[src/rtl/lvda_timing_pkg.sv]
// lvda_timing_pkg: shared definitions for the LVDA timing chain.
//   state_e         - timing sequencer modes
//   DEF_*           - default phase/fan-out/slot geometry
//   cnt_width()     - counter width for a 0..n-1 range (never below 1)
//   bit_time_width()- width of the BIT_TIME index for a given word length
package lvda_timing_pkg;

  typedef enum logic [1:0] {
    IDLE,
    RUN_ACTIVE,
    HALTING,
    STEP_ACTIVE
  } state_e;

  localparam int unsigned DEF_NUM_PHASES    = 4;
  localparam int unsigned DEF_FANOUT        = 8;
  localparam int unsigned DEF_SLOT_TICKS    = 4;
  localparam int unsigned DEF_GAP_TICKS     = 1;
  localparam int unsigned DEF_BITS_PER_WORD = 14;

  function automatic int unsigned cnt_width(input int unsigned n);
    return (n < 2) ? 1 : $clog2(n);
  endfunction

  function automatic int unsigned bit_time_width(input int unsigned bpw);
    return cnt_width(bpw);
  endfunction

endpackage

[src/rtl/phase_fanout.sv]
// phase_fanout: registers a one-hot phase vector and replicates each phase
// FANOUT times.
//   clk_i   - clock
//   clr_i   - synchronous clear, active-high
//   phase_i - NUM_PHASES-wide phase enables
//   phase_o - registered copies; phase k copy j at bit k*FANOUT+j
module phase_fanout
  import lvda_timing_pkg::*;
#(
  parameter int unsigned NUM_PHASES = DEF_NUM_PHASES,
  parameter int unsigned FANOUT     = DEF_FANOUT
) (
  input  logic                         clk_i,
  input  logic                         clr_i,
  input  logic [NUM_PHASES-1:0]        phase_i,
  output logic [NUM_PHASES*FANOUT-1:0] phase_o
);

  logic [NUM_PHASES*FANOUT-1:0] phase_q;

  always_ff @(posedge clk_i) begin
    if (clr_i) begin
      phase_q <= '0;
    end else begin
      for (int unsigned k = 0; k < NUM_PHASES; k++) begin
        phase_q[k*FANOUT +: FANOUT] <= {FANOUT{phase_i[k]}};
      end
    end
  end

  assign phase_o = phase_q;

endmodule

[src/rtl/timing_phase_gen.sv]
// timing_phase_gen: generates non-overlapping phase clocks from SIM_CLK,
// fans them out, tracks bit time within a word, and supports run/halt/step.
//   SIM_CLK     - sole clock
//   SIM_RST     - synchronous reset, active-high
//   RUN         - free-run enable (level)
//   STEP        - single bit-time request (rising edge, honoured when idle)
//   PHASE_OUT   - phase k copy j at bit k*FANOUT+j
//   BIT_TIME    - current bit-time index within the word
//   WORD_STROBE - one-cycle pulse on the final cycle of a word
//   BUSY        - high while a bit time is in progress
module timing_phase_gen
  import lvda_timing_pkg::*;
#(
  parameter int unsigned NUM_PHASES    = DEF_NUM_PHASES,
  parameter int unsigned FANOUT        = DEF_FANOUT,
  parameter int unsigned SLOT_TICKS    = DEF_SLOT_TICKS,
  parameter int unsigned GAP_TICKS     = DEF_GAP_TICKS,
  parameter int unsigned BITS_PER_WORD = DEF_BITS_PER_WORD
) (
  input  logic                                     SIM_CLK,
  input  logic                                     SIM_RST,
  input  logic                                     RUN,
  input  logic                                     STEP,
  output logic [NUM_PHASES*FANOUT-1:0]             PHASE_OUT,
  output logic [bit_time_width(BITS_PER_WORD)-1:0] BIT_TIME,
  output logic                                     WORD_STROBE,
  output logic                                     BUSY
);

  if (NUM_PHASES < 1 || FANOUT < 1) begin : g_bad_geometry
    $error("timing_phase_gen: NUM_PHASES and FANOUT must be >= 1");
  end
  if (GAP_TICKS < 1 || GAP_TICKS >= SLOT_TICKS) begin : g_bad_gap
    $error("timing_phase_gen: need 1 <= GAP_TICKS < SLOT_TICKS");
  end
  if (BITS_PER_WORD < 2) begin : g_bad_word
    $error("timing_phase_gen: BITS_PER_WORD must be >= 2");
  end

  localparam int unsigned TICK_W = cnt_width(SLOT_TICKS);
  localparam int unsigned PH_W   = cnt_width(NUM_PHASES);
  localparam int unsigned BIT_W  = bit_time_width(BITS_PER_WORD);

  localparam logic [TICK_W-1:0] TICK_LAST = TICK_W'(SLOT_TICKS - 1);
  localparam logic [TICK_W-1:0] TICK_HIGH = TICK_W'(SLOT_TICKS - GAP_TICKS);
  localparam logic [PH_W-1:0]   PH_LAST   = PH_W'(NUM_PHASES - 1);
  localparam logic [BIT_W-1:0]  BIT_LAST  = BIT_W'(BITS_PER_WORD - 1);

  state_e              state_q, state_d;
  logic [TICK_W-1:0]   tick_q, tick_d;
  logic [PH_W-1:0]     phase_q, phase_d;
  logic [BIT_W-1:0]    bit_q, bit_d;
  logic                step_prev_q;
  logic                busy_q, busy_d;
  logic                strobe_q, strobe_d;
  logic [NUM_PHASES-1:0] onehot_d;
  logic                step_rise;
  logic                bit_end;

  assign step_rise = STEP & ~step_prev_q;
  assign bit_end   = (tick_q == TICK_LAST) && (phase_q == PH_LAST);

  // Counters name the cycle currently on the outputs. While idle they rest at
  // the start of the next bit time, so a restart presents slot 0 immediately
  // and every output can be registered from the next-state values.
  always_comb begin
    state_d = state_q;
    tick_d  = tick_q;
    phase_d = phase_q;
    bit_d   = bit_q;

    case (state_q)
      IDLE: begin
        if (RUN)            state_d = RUN_ACTIVE;
        else if (step_rise) state_d = STEP_ACTIVE;
      end
      RUN_ACTIVE: begin
        if (!RUN) state_d = bit_end ? IDLE : HALTING;
      end
      HALTING: begin
        if (RUN)          state_d = RUN_ACTIVE;
        else if (bit_end) state_d = IDLE;
      end
      STEP_ACTIVE: begin
        if (bit_end) state_d = IDLE;
      end
      default: state_d = IDLE;
    endcase

    if (state_q != IDLE) begin
      if (tick_q == TICK_LAST) begin
        tick_d = '0;
        if (phase_q == PH_LAST) begin
          phase_d = '0;
          bit_d   = (bit_q == BIT_LAST) ? '0 : bit_q + 1'b1;
        end else begin
          phase_d = phase_q + 1'b1;
        end
      end else begin
        tick_d = tick_q + 1'b1;
      end
    end

    busy_d   = (state_d != IDLE);
    strobe_d = busy_d && (tick_d == TICK_LAST) && (phase_d == PH_LAST)
               && (bit_d == BIT_LAST);

    onehot_d = '0;
    for (int unsigned k = 0; k < NUM_PHASES; k++) begin
      onehot_d[k] = busy_d && (tick_d < TICK_HIGH) && (phase_d == PH_W'(k));
    end
  end

  always_ff @(posedge SIM_CLK) begin
    if (SIM_RST) begin
      state_q     <= IDLE;
      tick_q      <= '0;
      phase_q     <= '0;
      bit_q       <= '0;
      busy_q      <= 1'b0;
      strobe_q    <= 1'b0;
      step_prev_q <= 1'b1;
    end else begin
      state_q     <= state_d;
      tick_q      <= tick_d;
      phase_q     <= phase_d;
      bit_q       <= bit_d;
      busy_q      <= busy_d;
      strobe_q    <= strobe_d;
      step_prev_q <= STEP;
    end
  end

  phase_fanout #(
    .NUM_PHASES(NUM_PHASES),
    .FANOUT    (FANOUT)
  ) u_fanout (
    .clk_i  (SIM_CLK),
    .clr_i  (SIM_RST),
    .phase_i(onehot_d),
    .phase_o(PHASE_OUT)
  );

  assign BIT_TIME    = bit_q;
  assign WORD_STROBE = strobe_q;
  assign BUSY        = busy_q;

endmodule

[config.mk]
export PLATFORM = asap7
export DESIGN_NAME = timing_phase_gen
export DESIGN_NICKNAME = d
export VERILOG_FILES = /design/src/rtl/lvda_timing_pkg.sv /design/src/rtl/phase_fanout.sv /design/src/rtl/timing_phase_gen.sv
export SDC_FILE = /design/constraint.sdc
export NUM_CORES = 1
export LEC_CHECK = 0
export BUFFER_PORTS_ARGS = -buffer_cell BUFx2_ASAP7_75t_R
export CORE_MARGIN = 1.2
export CORE_UTILIZATION = 44
export CORNER = BC
export DETAILED_ROUTE_END_ITERATION = 12
export PLACE_DENSITY = 0.8
export SKIP_LAST_GASP = 1
export SLEW_MARGIN = 40
export SYNTH_ARGS = -nofsm -noshare
export SYNTH_HDL_FRONTEND = slang
export SYNTH_SLANG_ARGS = --single-unit
[constraint.sdc]
# times in ps, capacitances in fF
create_clock -name SIM_CLK -period 170 [get_ports SIM_CLK]
set_input_delay 51 -clock SIM_CLK [delete_from_list [all_inputs] [get_ports SIM_CLK]]
set_output_delay 51 -clock SIM_CLK [all_outputs]
set_load 1 [all_outputs]
[asap7_excerpts/config.mk]
# From asap7/config.mk (excerpt)
# A value set with ?= is a default, which the design's own settings replace.
export DONT_USE_CELLS          = *x1p*_ASAP7* *xp*_ASAP7*
export DONT_USE_CELLS          += SDF* ICG*
export PLACE_DENSITY ?= 0.60
export MIN_ROUTING_LAYER       ?= M2
export MIN_CLK_ROUTING_LAYER   ?= M4
export MAX_ROUTING_LAYER       ?= M7
[asap7_excerpts/tech.lef]
# From asap7/lef/asap7_tech_1x_201209.lef (excerpt)
LAYER M2
  TYPE ROUTING ;
  DIRECTION HORIZONTAL ;
  WIDTH 0.018 ;
  PITCH 0.045 0.036 ;
END M2
LAYER M3
  TYPE ROUTING ;
  DIRECTION VERTICAL ;
  PITCH 0.036 ;
  WIDTH 0.018 ;
END M3
LAYER M4
  TYPE ROUTING ;
  DIRECTION HORIZONTAL ;
  PITCH 0.048 ;
  WIDTH 0.024 ;
END M4
LAYER M5
  TYPE ROUTING ;
  DIRECTION VERTICAL ;
  PITCH 0.048 ;
  WIDTH 0.024 ;
END M5
LAYER M6
  TYPE ROUTING ;
  DIRECTION HORIZONTAL ;
  PITCH 0.064 ;
  WIDTH 0.032 ;
END M6
LAYER M7
  TYPE ROUTING ;
  DIRECTION VERTICAL ;
  PITCH 0.064 ;
  WIDTH 0.032 ;
  TYPE ROUTING ;
  DIRECTION VERTICAL ;
END M7
# From asap7/lef/asap7sc7p5t_28_R_1x_220121a.lef (excerpt)
SITE asap7sc7p5t
  CLASS CORE ;
  SIZE 0.054 BY 0.270 ;
END asap7sc7p5t
[asap7_excerpts/setRC.tcl]
# From asap7/setRC.tcl (excerpt)
# kohm/um and fF/um, for estimates until the routed wires are extracted.
set_layer_rc -layer M2 -resistance 4.62311E-02 -capacitance 1.84542E-01
set_layer_rc -layer M3 -resistance 3.63251E-02 -capacitance 1.53955E-01
set_layer_rc -layer M4 -resistance 2.03083E-02 -capacitance 1.89434E-01
set_layer_rc -layer M5 -resistance 1.93005E-02 -capacitance 1.71593E-01
set_layer_rc -layer M6 -resistance 1.18619E-02 -capacitance 1.76146E-01
set_layer_rc -layer M7 -resistance 1.25311E-02 -capacitance 1.47030E-01
set_wire_rc -signal -resistance 3.23151E-02 -capacitance 1.73323E-01
set_wire_rc -clock -resistance 5.13971E-02 -capacitance 1.44549E-01
[asap7_excerpts/cells.lib]
/* An excerpt, not the whole library; the values are those that the flow read. It holds, for a
   selection of cell families, the type with the most instances after synthesis (run 1). It also
   covers part of the worst setup path after layout (run 1). Delay tables are given for some arcs of
   that path, cut to the rows and columns near its slews and loads. All files have the units and
   conditions of the first. Other cells, attributes and tables are omitted. */
/* asap7/lib/NLDM/asap7sc7p5t_AO_RVT_FF_nldm_211120.lib.gz */
library (asap7sc7p5t_AO_RVT_FF_nldm_211120) {
  delay_model : table_lookup;
  capacitive_load_unit (1,ff);
  leakage_power_unit : "1pW";
  time_unit : "1ps";
  voltage_unit : "1V";
  nom_temperature : 0;
  nom_voltage : 0.77;
  operating_conditions (PVT_0P77V_0C) {
    process : 1;
    temperature : 0;
    voltage : 0.77;
  }
  lu_table_template (delay_template_7x7_x1) {
    variable_1 : input_net_transition;
    variable_2 : total_output_net_capacitance;
  }
  cell (AOI21x1_ASAP7_75t_R) {
    area : 0.11664;
    pin (Y) {
      direction : output;
      function : "(!A1 * !B) + (!A2 * !B)";
      max_capacitance : 23.04;
      timing () {
        related_pin : "A1";
        timing_sense : negative_unate;
        timing_type : combinational;
        cell_rise (delay_template_7x7_x1) {
          index_1 ("5, 10, 20");
          index_2 ("0.36, 0.72, 1.44");
          values ( \
            "5.96814, 7.00437, 8.97875", \
            "6.90835, 8.06032, 10.0689", \
            "8.19471, 9.52115, 11.8893" \
          );
        }
      }
    }
    pin (A1) {
      direction : input;
      capacitance : 1.23979;
      rise_capacitance : 1.22328;
      fall_capacitance : 1.23979;
    }
    pin (A2) {
      direction : input;
      capacitance : 1.08977;
      rise_capacitance : 1.08884;
      fall_capacitance : 1.08977;
    }
    pin (B) {
      direction : input;
      capacitance : 1.24162;
      rise_capacitance : 1.24162;
      fall_capacitance : 1.23913;
    }
  }
}
/* asap7/lib/NLDM/asap7sc7p5t_INVBUF_RVT_FF_nldm_220122.lib.gz */
library (asap7sc7p5t_INVBUF_RVT_FF_nldm_211120) {
  cell (BUFx2_ASAP7_75t_R) {
    area : 0.0729;
    leakage_power () {
      value : 86.9786;
    }
    pin (Y) {
      direction : output;
      function : "A";
      max_capacitance : 92.16;
    }
    pin (A) {
      direction : input;
      capacitance : 0.577042;
      rise_capacitance : 0.577042;
      fall_capacitance : 0.576706;
    }
  }
  cell (INVx1_ASAP7_75t_R) {
    area : 0.04374;
    leakage_power () {
      value : 32.6162;
    }
    pin (Y) {
      direction : output;
      function : "!A";
      max_capacitance : 46.08;
    }
    pin (A) {
      direction : input;
      capacitance : 0.683716;
      rise_capacitance : 0.683678;
      fall_capacitance : 0.683716;
    }
  }
}
/* asap7/lib/NLDM/asap7sc7p5t_SIMPLE_RVT_FF_nldm_211120.lib.gz */
library (asap7sc7p5t_SIMPLE_RVT_FF_nldm_250407) {
  lu_table_template (delay_template_7x7) {
    variable_1 : input_net_transition;
    variable_2 : total_output_net_capacitance;
  }
  cell (NAND2x1_ASAP7_75t_R) {
    area : 0.08748;
    cell_leakage_power : 73.0228;
    leakage_power () {
      value : 73.0228;
    }
    pin (Y) {
      direction : output;
      function : "(!A) + (!B)";
      max_capacitance : 46.08;
    }
    pin (A) {
      direction : input;
      capacitance : 1.07898;
      rise_capacitance : 1.07898;
      fall_capacitance : 1.04531;
    }
    pin (B) {
      direction : input;
      capacitance : 1.08055;
      rise_capacitance : 1.07894;
      fall_capacitance : 1.08055;
    }
  }
  cell (NOR2x1_ASAP7_75t_R) {
    area : 0.08748;
    cell_leakage_power : 45.8729;
    leakage_power () {
      value : 45.8729;
    }
    pin (Y) {
      direction : output;
      function : "(!A * !B)";
      max_capacitance : 46.08;
    }
    pin (A) {
      direction : input;
      capacitance : 1.08944;
      rise_capacitance : 1.05275;
      fall_capacitance : 1.08944;
    }
    pin (B) {
      direction : input;
      capacitance : 1.10419;
      rise_capacitance : 1.10419;
      fall_capacitance : 1.10223;
    }
  }
  cell (OR3x2_ASAP7_75t_R) {
    area : 0.10206;
    pin (Y) {
      direction : output;
      function : "(A) + (B) + (C)";
      max_capacitance : 92.16;
      timing () {
        related_pin : "C";
        timing_sense : positive_unate;
        timing_type : combinational;
        cell_fall (delay_template_7x7) {
          index_1 ("20, 40");
          index_2 ("5.76, 11.52, 23.04");
          values ( \
            "34.6591, 42.5824, 56.7753", \
            "37.7433, 45.7129, 59.8987" \
          );
        }
      }
    }
    pin (A) {
      direction : input;
      capacitance : 0.654571;
      rise_capacitance : 0.654571;
      fall_capacitance : 0.653536;
    }
    pin (B) {
      direction : input;
      capacitance : 0.613134;
      rise_capacitance : 0.601292;
      fall_capacitance : 0.613134;
    }
    pin (C) {
      direction : input;
      capacitance : 0.643408;
      rise_capacitance : 0.630368;
      fall_capacitance : 0.643408;
    }
  }
  cell (OR4x1_ASAP7_75t_R) {
    area : 0.10206;
    pin (Y) {
      direction : output;
      function : "(A) + (B) + (C) + (D)";
      max_capacitance : 46.08;
      timing () {
        related_pin : "C";
        timing_sense : positive_unate;
        timing_type : combinational;
        cell_fall (delay_template_7x7) {
          index_1 ("20, 40, 80");
          index_2 ("1.44, 2.88");
          values ( \
            "30.5369, 35.2469", \
            "33.6204, 38.3894", \
            "38.3431, 43.2666" \
          );
        }
      }
      timing () {
        related_pin : "D";
        timing_sense : positive_unate;
        timing_type : combinational;
        cell_fall (delay_template_7x7) {
          index_1 ("20, 40");
          index_2 ("0.72, 1.44");
          values ( \
            "27.7786, 30.6621", \
            "30.1552, 33.0999" \
          );
        }
      }
    }
    pin (A) {
      direction : input;
      capacitance : 0.65693;
      rise_capacitance : 0.65693;
      fall_capacitance : 0.65538;
    }
    pin (B) {
      direction : input;
      capacitance : 0.613645;
      rise_capacitance : 0.602144;
      fall_capacitance : 0.613645;
    }
    pin (C) {
      direction : input;
      capacitance : 0.612334;
      rise_capacitance : 0.599666;
      fall_capacitance : 0.612334;
    }
    pin (D) {
      direction : input;
      capacitance : 0.630443;
      rise_capacitance : 0.61667;
      fall_capacitance : 0.630443;
    }
  }
}
/* asap7/lib/NLDM/asap7sc7p5t_SEQ_RVT_FF_nldm_220123.lib */
library (asap7sc7p5t_SEQ_RVT_FF_nldm_220123) {
  lu_table_template (delay_template_7x7) {
    variable_1 : input_net_transition;
    variable_2 : total_output_net_capacitance;
  }
  cell (DFFHQNx1_ASAP7_75t_R) {
    area : 0.2916;
    leakage_power () {
      value : 150.698;
    }
    pin (QN) {
      direction : output;
      function : "IQN";
      max_capacitance : 46.08;
      timing () {
        related_pin : "CLK";
        timing_sense : non_unate;
        timing_type : rising_edge;
        cell_fall (delay_template_7x7) {
          index_1 ("20, 40");
          index_2 ("2.88, 5.76, 11.52");
          values ( \
            "45.8049, 54.6668, 69.46", \
            "49.7248, 58.5865, 73.3693" \
          );
        }
      }
    }
    pin (CLK) {
      direction : input;
      capacitance : 0.52201;
      rise_capacitance : 0.517449;
      fall_capacitance : 0.52201;
    }
    pin (D) {
      direction : input;
      capacitance : 0.62135;
      rise_capacitance : 0.62135;
      fall_capacitance : 0.619256;
    }
    ff (IQN,IQNN) {
      clocked_on : "CLK";
      next_state : "!D";
    }
  }
}
# Word-level counts from Yosys, hierarchy flattened

Index checks and enable logic that the tools add are counted.

Bits in registers: 38
Input bits: 4
Output and inout bits: 38
Word-level logic and storage cells: 54

$add $sub $neg: 3
Magnitude comparators: 1
Eq/ne operators: 11
Multiplexer cells: 16
Bitwise logic cells: 2
Reduce and logical (&&, ||, !) cells: 13

Operator list:

| operator            | count |
|---|---|
| $mux 2              | 11 |
| $mux 4              | 4 |
| $eq 2x2->1 const B  | 7 |
| $logic_and 1x1->1   | 9 |
| $eq 4x4->1 const B  | 2 |
| $pmux 2 s4          | 1 |
| $add 2x1->2 const B | 2 |
| $add 4x1->4 const B | 1 |
| $eq 2x1->1 const B  | 2 |
| $logic_not 2->1     | 2 |
| $reduce_bool 2->1   | 2 |
| $lt 2x2->1 const B  | 1 |
| $and 1x1->1         | 1 |
| $not 1->1           | 1 |

# Depth between registers and ports, before layout

Gate-level depths: netlist (run 1).

Word-level depth: 9
Mapped depth: 5

# Hierarchy

A second synthesis (run 1) with hierarchy kept.

Cell total of the unflattened synthesis: 124
Area total of the unflattened synthesis: 14.697 um2

By module, submodules not included:

| module           | times used | cells each | area each (um2) |
|---|---|---|---|
| timing_phase_gen | 1          | 83         | 10.643 |
| phase_fanout     | 1          | 41         | 4.053 |

# Worst setup path before layout (run 1)

Ideal clock, no wire load.

Path type: flip-flop to flip-flop
Start: register tick_q[1]
End: register bit_q[3], in the netlist BIT_TIME[3]
Library setup time: 14.4 ps
Data arrival time: 156.9 ps
Slack: -1.3 ps
Cell stages (with the launch flop): 5
Path buffers: 0
Period minus slack after synthesis: 171.3 ps
Cells stage by stage: DFFHQNx1 OR4x1 OR3x2 OR4x1 AOI21x1

Cells in the longest elaborated chain, start to end: 3

Ends and longest elaborated chain:

| element                | line                    | source |
|---|---|---|
| start, declared        | timing_phase_gen.sv:50  | `logic [TICK_W-1:0] tick_q, tick_d;` |
| start signal, assigned | timing_phase_gen.sv:125 | `tick_q <= tick_d;` |
| $eq 2x2->1             | timing_phase_gen.sv:91  | `if (tick_q == TICK_LAST) begin` |
| $mux 4                 | timing_phase_gen.sv:91  |  |
| $mux 4                 | timing_phase_gen.sv:90  | `if (state_q != IDLE) begin` |
| end signal, assigned   | timing_phase_gen.sv:127 | `bit_q <= bit_d;` |
| end, declared          | timing_phase_gen.sv:52  | `logic [BIT_W-1:0] bit_q, bit_d;` |

No other way between the ends.
A chain may end at the register's enable or synchronous reset.

# Final worst setup path (run 1)

Start: register phase_q[0]
End: register bit_q[3], in the netlist BIT_TIME[3]

Cells in the longest elaborated chain, start to end: 4

Ends and longest elaborated chain:

| element                | line                    | source |
|---|---|---|
| start, declared        | timing_phase_gen.sv:51  | `logic [PH_W-1:0] phase_q, phase_d;` |
| start signal, assigned | timing_phase_gen.sv:126 | `phase_q <= phase_d;` |
| $eq 2x2->1             | timing_phase_gen.sv:93  | `if (phase_q == PH_LAST) begin` |
| $mux 4                 | timing_phase_gen.sv:93  |  |
| $mux 4                 | timing_phase_gen.sv:91  |  |
| $mux 4                 | timing_phase_gen.sv:90  |  |

No other way between the ends.

# Cells and area after synthesis (run 1), for the excerpt's cell types

Instances and area:

| cell                          | count | total area (um2) |
|---|---|---|
| BUFx2                         | 30    | 2.187 |
| DFFHQNx1                      | 17    | 4.957 |
| INVx1                         | 12    | 0.525 |
| NAND2x1                       | 7     | 0.612 |
| NOR2x1                        | 6     | 0.525 |
| AOI21x1                       | 3     | 0.350 |
| OR4x1                         | 2     | 0.204 |
| OR3x2                         | 1     | 0.102 |
| types not in the excerpt (20) | 37    | 4.374 |
| all cells                     | 115   | 13.836 |

# Worst setup path after layout (run 1), arc by arc

Extracted parasitics: loads include the wires, and delays are computed at the effective capacitance, not at the whole load.

Path type: flip-flop to flip-flop
Clock arrival at the launching flip-flop: 33.3 ps

Arc by arc:

| cell     | arc       | transitions  | input wire delay (ps) | input transition (ps) | load (fF) | cell delay (ps) |
|---|---|---|---|---|---|---|
| DFFHQNx1 | CLK to QN | rise to fall | 0.0                   | 23.9                  | 3.78      | 49.2 |
| OR4x1    | C to Y    | fall to fall | 0.3                   | 30.0                  | 2.77      | 36.3 |
| OR3x2    | C to Y    | fall to fall | 0.2                   | 21.0                  | 5.91      | 34.6 |
| OR4x1    | D to Y    | fall to fall | 0.8                   | 22.6                  | 1.39      | 30.7 |
| AOI21x1  | A1 to Y   | fall to rise | 0.1                   | 13.8                  | 0.72      | 8.6 |

Data arrival time: 194.2 ps
Data required time: 197.0 ps
Slack: 2.8 ps

==> results, run 1 <==
- The flow ran to the end, and the final reports show no timing, DRC or antenna violations.
- The classification of the worst setup path is reg2reg.
- The highest net fanout along the worst path is 6.
- The initial core utilization is 46.1%.
- Among all cell types in the netlist, the one instantiated most often is BUFx2_ASAP7_75t_R.
- The post-route clock skew is 2.82 ps.
- The signal arrival time at the worst endpoint is 194 ps.
- The violation count after the first detailed-route iteration is 18.
- The DRC violations left is 0.
- Counting flops and latches in the post-synthesis netlist gives 17.
- The min-delay analysis places its worst path in the category in2reg.
- The number of warnings printed during yosys synthesis is 1.
- Setup violations remaining at the end of the flow were counted as 0.
- The worst register-to-register path begins at phase_q[0].
- After global routing the overflow that remains totals 0.
- The most used flip-flop cell after synthesis is DFFHQNx1_ASAP7_75t_R.
- The count of pins on the block boundary is 42.
- The setup check on the worst reg-to-reg path leaves a slack of 3 ps.
- The post-DP HPWL is 207 um.
- The path depth of the worst reg2reg path is 4.
- The critical path required time is 197 ps.
- The cell count after synthesis is 115.
- Setup repair after global routing could not meet its margin everywhere.
- Yosys attributes the largest share of cell area to DFFHQNx1_ASAP7_75t_R (36%), BUFx2_ASAP7_75t_R (16%), NAND2x1_ASAP7_75t_R (4.4%), OAI21x1_ASAP7_75t_R (4.2%), INVx1_ASAP7_75t_R (3.8%).
- In the routed layout, each cell is associated on average with a via count of 5.32.
- The total number of vias is 942.
- The floorplan has 20 rows.
- The worst path uses 98.4% of the clock period.
- After the last flow step, the layout net total stands at 142.
- Once layout is done, the placed cells without fillers occupy 16.9 um2.
- Subtracting the final worst setup slack from the clock period gives 167 ps.
- The count of buffers added on input and output ports is 41.
- TritonCTS built the clock tree.
- Measured against its own limit, the worst slew margin works out to 89.7%.
- In the final layout, the share of cells above drive strength 1 is 56.2%.
- The number of global-route vias before repair was 939.
- The achievable clock frequency is 5.98 GHz.
- The vertical die dimension is 8.01 um.
- The total of max-cap violations is 0.
- Summed over all layers, the routed wires come to 257 um.
- Each instance of the synthesized netlist takes up on average 0.120 um2.
- The critical register-to-register path endpoint is BIT_TIME[3].
- The number of buffers created by CTS is 3.
- The sequential area share after synthesis is 35.8%.
- In this run, post-CTS hold repair placed 0 buffers.
- The total leakage power is 11.5 nW.
- The source-to-sink clock delay at the later pin of the worst-skew pair is 34 ps.
- Dividing total power by cell area gives a power density of 19,700 nW/um2.
- The number of unique standard cell types used by synthesis is 28.
- The placed cell area is 16.2 um2.
- Compared with the post-synthesis result, the final layout area differs by 22.4%.
- Summing every instance area after synthesis gives 13.8 um2.
- In the global route stage, overall resource usage came out at 4.92%.
- In this run the worst setup path terminates at BIT_TIME[3].
- The placeable core region is 30.0 um2.
- The first global-routing pass estimated 418 um of wire.
- The startpoint type of the worst setup path is a flop.
- The final weighted congestion of routability-driven global placement is 0.450.
- In this run the number of H-tree levels came out at 1.
- Synthesis produced a netlist with a net count of 119.
- Across the VDD grid, the largest voltage drop is 9.05 mV.
- After synthesis, the share of flip-flops with an asynchronous set or reset is 0%.
- The cell type contributing the most total cell area after synthesis is DFFHQNx1_ASAP7_75t_R.
- Sorting the synthesized cells by how often they occur yields BUFx2_ASAP7_75t_R (30), DFFHQNx1_ASAP7_75t_R (17), INVx1_ASAP7_75t_R (12).
- Tracing the worst setup path back leads to its startpoint at phase_q[0].
- The number of iterations in the first detailed-routing pass is 2.
- After detailed routing, the average wire length per cell comes to 1.45 um.
- The total negative slack for setup checks is 0 ps.
- The max-slew violation total from the final report is 0.
- In this run the horizontal extent of the chip is 8.01 um.
- Clock-pin slew was measured on the worst setup and hold paths at 24 ps.
- The final hold violation count is 0.
- For the pin with the worst max-slew slack, the measured transition is 32.8 ps.
- The number of buffers on the longest clock path is 2.
- For this design, the sink count on the clock tree is 17.
- Entering global routing, the biggest net connects 11 pins.
- In this run the biggest area consumer among cell types represents 35.8% of the synthesized area.
- The category of the worst setup path capture point is a flop.
- Once detail routing completed, the nets flagged for antenna violations numbered 0.
- The repair_antennas step left the layout with diodes totalling 0.
- The tree is rooted in a BUFx2_ASAP7_75t_R.
- The die covers 64.1 um2.
## logic make-up (layout without fill, tap and decap cells)
kind of cell	Yosys count	count (layout)	share of synthesized area (%)
xor gates and xnor gates	2	2	2.32
DFF	17	17	35.8
AOI/OAI and AO/OA	15	15	13.0
buffers and inverters	44	66	21.1
adders and majority gates	1	1	0.948
and+or+nand+nor	36	36	26.9
## worst max-delay path: stages, from the launching register on
cell	delay [ps]
DFFHQNx1_ASAP7_75t_R	49
OR4x1_ASAP7_75t_R	36
OR3x2_ASAP7_75t_R	35
OR4x1_ASAP7_75t_R	31
AOI21x1_ASAP7_75t_R	9
## timing repair
action                                  4_1_cts  5_1_grt
endpoints found under the setup margin        1        2
gates resized for setup                       1        1
setup buffers                                 1        2
## worst min-delay path by stage
| stage | startpoint | end | slack, ps | cells past startpoint |
|---|---|---|---|---|
| CTS | STEP | step_prev_q | 33 | 2 |
| global placement | phase_q[1] | u_fanout.phase_o[15] | 46 | 1 |
| global route | STEP | step_prev_q | 32 | 2 |
| detailed placement | phase_q[1] | u_fanout.phase_o[15] | 47 | 1 |
| finish | STEP | step_prev_q | 33 | 2 |
| floorplan | phase_q[1] | u_fanout.phase_o[15] | 45 | 1 |
## stage by stage
step	power (mW)	util (%)	worst slack, ps	std cells	hold slack [ps]
3_3_place_gp	0.224	53.9	2.81	170	45.7
2_1_floorplan	0.212	-	0.471	115	44.6
3_5_place_dp	0.225	53.9	0.470	170	46.9
4_1_cts	0.334	55.8	2.12	175	32.6
6_report	0.333	56.4	2.75	177	32.7
5_1_grt	0.340	56.4	-2.19	177	32.5
## final cells by class
class                      instances  area (um2)
sequential                        17        5.00
multi-input combinational         54        5.96
timing repair buffer              50        3.83
fill                             130        13.1
tap                               40        1.17
inverter                          12       0.525
clock buffer                       4       0.452
## registers in the layout, indices dropped and copies added (netlist names)
| name | count |
|---|---|
| tick_q | 2 |
| BIT_TIME | 4 |
| BUSY | 1 |
| WORD_STROBE | 1 |
| u_fanout.phase_o | 4 |
| step_prev_q | 1 |
| phase_q | 2 |
| state_q | 2 |
## layer usage
| metal | GRT usage, % | wire length (um) |
|---|---|---|
| M7 | 0 | 0 |
| M3 | 9.58 | 118 |
| M5 | 1.27 | 4 |
| M6 | 0 | 0 |
| M2 | 10.0 | 103 |
| M4 | 3.16 | 31 |
## power by group
group          internal (mW)  total [mW]  leakage, nW  switching [mW]
Combinational         0.0300      0.0573         8.29          0.0273
Sequential             0.157       0.162         2.88         0.00438
Clock                 0.0635       0.114        0.359          0.0503
## cells in the final DEF, fill, tap and decap left out, types with 3 or more instances in the layout
cell type / instances
BUFx2_ASAP7_75t_R: 44
DFFHQNx1_ASAP7_75t_R: 14
INVx1_ASAP7_75t_R: 12
BUFx3_ASAP7_75t_R: 8
NAND2x1_ASAP7_75t_R: 7
NOR2x1_ASAP7_75t_R: 6
OAI21x1_ASAP7_75t_R: 5
DFFHQNx2_ASAP7_75t_R: 3
AND2x2_ASAP7_75t_R: 3
OR3x1_ASAP7_75t_R: 3
OR2x2_ASAP7_75t_R: 3
AND3x1_ASAP7_75t_R: 3
OA211x2_ASAP7_75t_R: 3
AOI21x1_ASAP7_75t_R: 3
No activity file was read; power rests on OpenSTA's default activity.
==> run 2: changes to the inputs <==
- CORE_UTILIZATION: 44 -> 46
- CTS_BUF_LIST: default -> BUFx4_ASAP7_75t_R
- PLACE_DENSITY: 0.8 -> 0.83
- SLEW_MARGIN: 40 -> default
==> run 2 against run 1 <==
Flip-flop and latch count is the same; register-to-register slack gained 2 ps; largest cell class unchanged; global-route usage grew 0.26 points; design area grew 0.60%; sequential power is essentially flat.
==> results, run 2 (synthesis gave the netlist of run 1 again) <==
- The count of placed standard cells including taps is 171 (+0.59%).
- The number of nets with antenna violations after routing is 0 (unchanged).
- The maximum level of the CTS H-tree is 1 (unchanged).
- The placed cell area was 16.3 um2 (+0.90%).
- The total number of vias is 944 (+0.21%).
- The finished layout cell area was 17.0 um2 (+0.60%).
- The growth of design area from synthesis to finish is 23.2%.
- The proportion of layout cells with a drive suffix above 1 was 57.1% (+0.94 points).
- The transition time at the pin with the least slew margin is 33.0 ps (+0.184 ps).
- The average vias per placed instance came to 5.30 (-0.35%).
- The pin count of the biggest net entering global routing came to 10 (-1).
- The total leakage power is 11.8 nW (+2.2%).
- The count of port buffers added during placement was 41 (unchanged).
- The signal arrival time at the worst endpoint is 195 ps (about the same).
- The final cycle utilization of the critical path is 96.9% (-1.5 points).
- The worst slack on hold paths is 28.8 ps (-3.94 ps).
- The flow ran to the end, and the final reports show no timing, DRC or antenna violations.
- The number of fillers in the final layout is 151 (+16%).
- The most common cell after layout, fill and taps aside is BUFx2_ASAP7_75t_R.
- The number of buffers inserted by hold repair at cts came to 0 (unchanged).
- The total grt overflow is 0 (unchanged).
- The total die area is 62.2 um2 (-3.0%).
- The placement row count is 19 (-5.0%).
- The placeable core region was 27.7 um2 (-7.8%).
- The DRC violations left is 0 (unchanged).
- The aggregate global-route resource usage came to 5.19% (+0.26 points).
- The peak per-stage delay on the critical path was 46 ps (-3 ps).
- The critical path required time is 200 ps (+3 ps).
- The max-slew violation total from the final report is 0 (unchanged).
- By startpoint and endpoint, the worst setup path is classified as reg2reg.
- The cell sitting at the root of the clock tree is a BUFx4_ASAP7_75t_R.
- The internal reg-to-reg setup slack came to 5 ps (+2 ps).
- The vertical die dimension is 7.88 um (-1.5%).
- TritonCTS built the clock tree.
- The final setup violation count came to 0 (unchanged).
- Setup repair after global routing left no endpoint under its margin.
- The clock edge transition at the registers on the reported setup and hold paths is 15 ps (-9 ps).
- The worst relative slew slack is 89.7% (about the same).
- The die span in x came to 7.88 um (-1.5%).
- The number of iterations in the first detailed-routing pass is 2 (unchanged).
- The startpoint type of the worst setup path is a flop.
- The number of buffers created by CTS is 3 (unchanged).
- In the layout the commonest cells are BUFx2_ASAP7_75t_R (41), DFFHQNx1_ASAP7_75t_R (14), INVx1_ASAP7_75t_R (12), BUFx3_ASAP7_75t_R (12), NAND2x1_ASAP7_75t_R (7).
- The kind of path behind the tightest hold check is in2reg.
- The largest individual stage delay along the critical path comes from the cell DFFHQNx1_ASAP7_75t_R.
- The violation count after the first detailed-route iteration is 14 (-4).
- The post-route clock skew is 1.45 ps (-1.37 ps).
- The number of global-route vias before repair was 927 (-1.3%).
- The total negative slack for setup checks is 0 ps (unchanged).
- The non-filler instance count after layout is 178 (+0.56%).
- The cell occurring most often along the worst timing path is OR4x1_ASAP7_75t_R.
- The worst voltage drop across the vdd grid came to 7.12 mV (-21%).
- The time the worst path needs with I/O delays and setup is 165 ps (-2.47 ps).
- The wire length of the first global-routing pass was 398 um (-4.8%).
- The final hold violation count came to 0 (unchanged).
- The source-to-sink clock delay at the later pin of the worst-skew pair was 38 ps (+4 ps).
- The highest net fanout along the worst path is 6 (unchanged).
- The initial core utilization is 49.9% (+3.9 points).
- The clock sink count is 17 (unchanged).
- The final weighted congestion of routability-driven global placement was 0.488 (+8.4%).
- The post-DP HPWL was 208 um (+0.82%).
- The category of the worst setup path capture point is a flop.
- The count of pins on the block boundary came to 42 (unchanged).
- Traced cell by cell, the critical path runs through OR4x1, OR3x2, OR4x1, AOI21x1.
- The total power density per cell area is 18,900 nW/um2 (-3.6%).
- The achievable clock frequency came to 6.07 GHz (+1.5%).
- The number of antenna cells inserted is 0 (unchanged).
- The total of max-cap violations is 0 (unchanged).
- The average detailed-routed wire length per instance is 1.38 um (-4.8%).
- The post-layout utilization of the core is 61.5% (+5.1 points).
- The number of buffers on the longest clock path came to 2 (unchanged).
- The sum of routed wire length over all layers came to 246 um (-4.3%).
- The final net count is 145 (+2.1%).
## run 2: cell types whose count changed in the layout (fill, tap and decap cells not counted)
cell	delta
BUFx3_ASAP7_75t_R	+4
BUFx6f_ASAP7_75t_R	-1
BUFx12_ASAP7_75t_R	-1
BUFx4_ASAP7_75t_R	+4
BUFx2_ASAP7_75t_R	-3
## run 2: per-layer routing
metal	vias to the layer above	wire length, um	track usage (%)
M1	391	-	-
M7	-	0	0
M3	56	109	9.91
M6	0	0	0
M2	480	93	10.4
M4	17	31	2.55
M5	0	11	2.75
## run 2: layout make-up
type | instances | area (um2) | share of cell area, %
multi-input cells | 54 | 5.96 | 35.0
flip-flops and latches | 17 | 5.00 | 29.3
repair buffers | 53 | 4.04 | 23.7
well taps | 38 | 1.11 | 6.50
inverters | 12 | 0.525 | 3.08
clock buffers | 4 | 0.408 | 2.40
## run 2: stage by stage
stage	setup WS (ps)	power, mW
2_1_floorplan	0.471	0.212
3_3_place_gp	5.88	0.224
3_5_place_dp	2.77	0.225
4_1_cts	2.02	0.325
5_1_grt	0.396	0.333
6_report	5.22	0.323
## run 2: path summary, 6_finish.rpt
path,endpoint,depth (start not counted),startpoint
setup / recovery,BIT_TIME[3],4,tick_q[0]
hold / removal,step_prev_q,2,STEP
setup reg to reg,BIT_TIME[3],4,tick_q[0]
hold reg to reg,BIT_TIME[3],3,BIT_TIME[3]
## run 2: timing repair
| item | in CTS | in global routing |
|---|---|---|
| setup endpoints to repair | 2 | 2 |
| setup buffers | 1 | 2 |
| resized for setup | 2 | 0 |
## run 2: critical path, delay by kind of cell (launching register included)
family | cells | cell delay, ps
AND/OR/NAND/NOR | 3 | 101
flip-flops | 1 | 46
AO/OA/AOI/OAI | 1 | 9
## run 2: power by group
part,internal [mW],switching (mW)
Clock,0.0562,0.0471
Combinational,0.0301,0.0259
Sequential,0.158,0.00507
Total,0.245,0.0780
==> run 3: changes to the inputs <==
- CORE_UTILIZATION: 46 -> 47
- SYNTH_HIERARCHICAL: default -> 1
- SYNTH_MINIMUM_KEEP_SIZE: default -> 0
==> run 3 against run 2 <==
Via count increased by 10%; die area increased by 2.7%; critical path type is now reg2out; power increased by 0.79%; largest cell class unchanged; design area increased by 6.2%; sequential power about the same; fmax decreased by 0.26%; highest routed layer unchanged.
==> results, run 3 <==
- In this run the clock root is driven by a BUFx4_ASAP7_75t_R.
- By area the synthesized netlist is led by DFFHQNx1_ASAP7_75t_R (34%), BUFx2_ASAP7_75t_R (14%), XNOR2x2_ASAP7_75t_R (5.5%), INVx1_ASAP7_75t_R (5.1%), AND2x4_ASAP7_75t_R (5.0%).
- The placeable core region is 29.7 um2 (+7.4%).
- Leaving out fill and tap cells, the most frequent cell in the layout is BUFx2_ASAP7_75t_R.
- The aggregate global-route resource usage was 5.19% (+0.0076 points).
- The async set-reset flop share out of synthesis was 0% (unchanged).
- The number of buffers created by CTS is 3 (unchanged).
- The total die area was 63.9 um2 (+2.7%).
- The setup path with the least slack is of type reg2out.
- The clock edge transition at the registers on the reported setup and hold paths came to 17 ps (+2 ps).
- The final weighted congestion of routability-driven global placement came to 0.467 (-4.3%).
- The final cycle utilization of the critical path is 97.2% (+0.25 points).
- The number of warnings printed during yosys synthesis is 33 (+32).
- The run finished with clean final reports.
- The net count after synthesis is 128 (+7.6%).
- On the critical path, the stage with the largest delay is an instance of DFFHQNx2_ASAP7_75t_R.
- The post-DP HPWL is 226 um (+8.5%).
- The violation count after the first detailed-route iteration came to 8 (-6).
- The die span in x is 7.99 um (+1.4%).
- The maximum level of the CTS H-tree is 1 (unchanged).
- The area of the mapped netlist is 14.7 um2 (+6.2%).
- The pin count of the biggest net entering global routing is 13 (+3).
- The finished layout cell area was 18.1 um2 (+6.2%).
- The area share of the largest cell type after synthesis is 33.7% (-2.1 points).
- Routed signal wires occupy layers up through M5.
- The placed cell area came to 17.2 um2 (+5.3%).
- The final hold violation count came to 0 (unchanged).
- The total number of vias is 1,043 (+10%).
- The M2 wire length is 100 um (+7.5%).
- The worst relative slew slack is 84.0% (-5.6 points).
- The count of pins on the block boundary is 42 (unchanged).
- The total of max-cap violations is 0 (unchanged).
- The source-to-sink clock delay at the later pin of the worst-skew pair is 39 ps (about the same).
- The highest net fanout along the worst path is 5 (-1).
- The vertical die dimension is 7.99 um (+1.4%).
- Setup repair after global routing left no endpoint under its margin.
- The count of port buffers added during placement is 41 (unchanged).
- The proportion of layout cells with a drive suffix above 1 is 59.6% (+2.5 points).
- The number of flip-flops and latches in the synthesized netlist is 17 (unchanged).
- The worst setup path is launched from a flop.
- The library cells used most frequently in the layout, excluding fill and tap cells, are BUFx2_ASAP7_75t_R (41), DFFHQNx1_ASAP7_75t_R (15), INVx1_ASAP7_75t_R (15).
- The initial core utilization was 49.4% (-0.53 points).
- The growth of design area from synthesis to finish is 23.1% (about the same).
- The M3 wirelength from detailed routing came to 125 um (+15%).
- The final setup violation count is 0 (unchanged).
- The placement row count is 20 (+1).
- The number of buffers inserted by hold repair at cts is 0 (unchanged).
- The category of the worst setup path capture point is an output port.
- The most used flip-flop cell after synthesis is DFFHQNx1_ASAP7_75t_R.
- The DRC violations left was 0 (unchanged).
- The final net count came to 156 (+7.6%).
- The number of iterations in the first detailed-routing pass is 2 (unchanged).
- The amount of wire on M4 after detailed routing is 27 um (-13%).
- The peak per-stage delay on the critical path is 51 ps (+5 ps).
- The number of nets with antenna violations after routing is 0 (unchanged).
- The most common cell in the synthesized netlist is BUFx2_ASAP7_75t_R.
- The clock sink count is 17 (unchanged).
- The average detailed-routed wire length per instance is 1.40 um (+1.5%).
- The sequential area share after synthesis is 33.7% (-2.1 points).
- The kind of path behind the tightest hold check is in2reg.
- The per-instance average area after synthesis came to 0.119 um2 (-1.5%).
- The number of antenna cells inserted is 0 (unchanged).
- The sum of routed wire length over all layers was 268 um (+8.9%).
- The total negative slack for setup checks is 0 ps (unchanged).
- The average vias per placed instance was 5.46 (+3.0%).
- The transition time at the pin with the least slew margin was 51.0 ps (+18.0 ps).
- The total power density per cell area came to 18,000 nW/um2 (-5.1%).
- The number of unique standard cell types used by synthesis came to 26 (-7.1%).
- The time the worst path needs with I/O delays and setup was 165 ps (+0.431 ps).
- The cell count after synthesis was 124 (+7.8%).
- The achievable clock frequency is 6.05 GHz (-0.26%).
- The wire length of the first global-routing pass came to 434 um (+9.0%).
- The critical path goes through INVx2, BUFx2.
- The worst voltage drop across the vdd grid was 8.57 mV (+20%).
- The critical path required time is 119 ps (-81 ps).
- The signal arrival time at the worst endpoint was 114 ps (-81 ps).
- The post-route clock skew came to 1.90 ps (+0.448 ps).
- The total grt overflow is 0 (unchanged).
- The number of buffers on the longest clock path is 2 (unchanged).
- The number of global-route vias before repair is 1,003 (+8.2%).
- The max-slew violation total from the final report is 0 (unchanged).
- The commonest cells after synthesis are BUFx2_ASAP7_75t_R (29), DFFHQNx1_ASAP7_75t_R (17), INVx1_ASAP7_75t_R (17).
- The total leakage power is 12.7 nW (+7.9%).
- The worst slack on hold paths is 27.4 ps (-1.41 ps).
- The cell type contributing the most total cell area after synthesis is DFFHQNx1_ASAP7_75t_R.
- TritonCTS built the clock tree.
-- run 3: cell count changes after synthesis, moves of 3 or more --
cell,previous run,this run
INVx1_ASAP7_75t_R,12,17
OR3x1_ASAP7_75t_R,3,6
OAI21x1_ASAP7_75t_R,5,1
AND2x4_ASAP7_75t_R,1,5
XNOR2x2_ASAP7_75t_R,2,5
OA21x2_ASAP7_75t_R,1,6
NOR2x1_ASAP7_75t_R,6,2
-- run 3: where the power goes --
| group | total (mW) | leakage (nW) | switching, mW | internal (mW) |
|---|---|---|---|---|
| clock network | 0.100 | 0.294 | 0.0542 | 0.0461 |
| registers | 0.162 | 2.84 | 0.00427 | 0.158 |
| logic | 0.0629 | 9.59 | 0.0294 | 0.0335 |
| total | 0.325 | 12.7 | 0.0878 | 0.237 |
-- run 3: worst paths after layout --
path | to | from | slack (ps) | depth (start not counted)
max | BIT_TIME[1] | BIT_TIME[1] | 5 | 2
max reg2reg | WORD_STROBE | phase_q[1] | 5 | 4
min reg2reg | BIT_TIME[3] | BIT_TIME[1] | 59 | 2
min | step_prev_q | STEP | 27 | 2
-- run 3: cell families (layout without fill, tap and decap cells) --
kind of cell | count (synthesis) | after routing | share of synthesized area (%)
buffers and inverters | 49 | 76 | 22.0
xor gates and xnor gates | 5 | 5 | 5.46
DFF | 17 | 17 | 33.7
adders and majority gates | 1 | 1 | 0.893
and+or+nand+nor | 34 | 34 | 23.2
AOI/OAI and AO/OA | 18 | 18 | 14.7
-- run 3: cell type report --
| type | count | area [um2] |
|---|---|---|
| Tap cell | 40 | 1.17 |
| Timing Repair Buffer | 54 | 4.18 |
| Multi-Input combinational cell | 58 | 6.50 |
| Sequential cell | 17 | 4.99 |
| Inverter | 18 | 0.860 |
| Fill cell | 160 | 11.6 |
| Clock buffer | 3 | 0.306 |
| Clock inverter | 1 | 0.0875 |
-- run 3: through the flow --
step	instances	utilization (%)	worst slack [ps]	power (mW)
2_1_floorplan	124	-	-0.324	0.217
3_3_place_gp	182	57.8	4.95	0.229
3_5_place_dp	182	57.8	2.46	0.231
4_1_cts	187	59.5	-0.766	0.326
5_1_grt	191	60.8	0.474	0.333
6_report	191	60.8	4.79	0.325
-- run 3: metal layers --
| metal | vias to the layer above | track usage [%] |
|---|---|---|
| M3 | 71 | 10.2 |
| M5 | 0 | 2.43 |
| M6 | 0 | 0 |
| M2 | 530 | 10.4 |
| M7 | - | 0 |
| M1 | 426 | - |
| M4 | 16 | 2.31 |
-- run 3: critical path, delay by kind of cell, from the launching register on --
kind                   cells  cell delay [ps]
DFF                        1               51
buffers and inverters      2               24
-- run 3: what timing repair did --
item,4_1_cts,5_1_grt
resized for setup,1,3
setup endpoints to repair,2,3
pin swaps,0,0
setup buffers,1,4
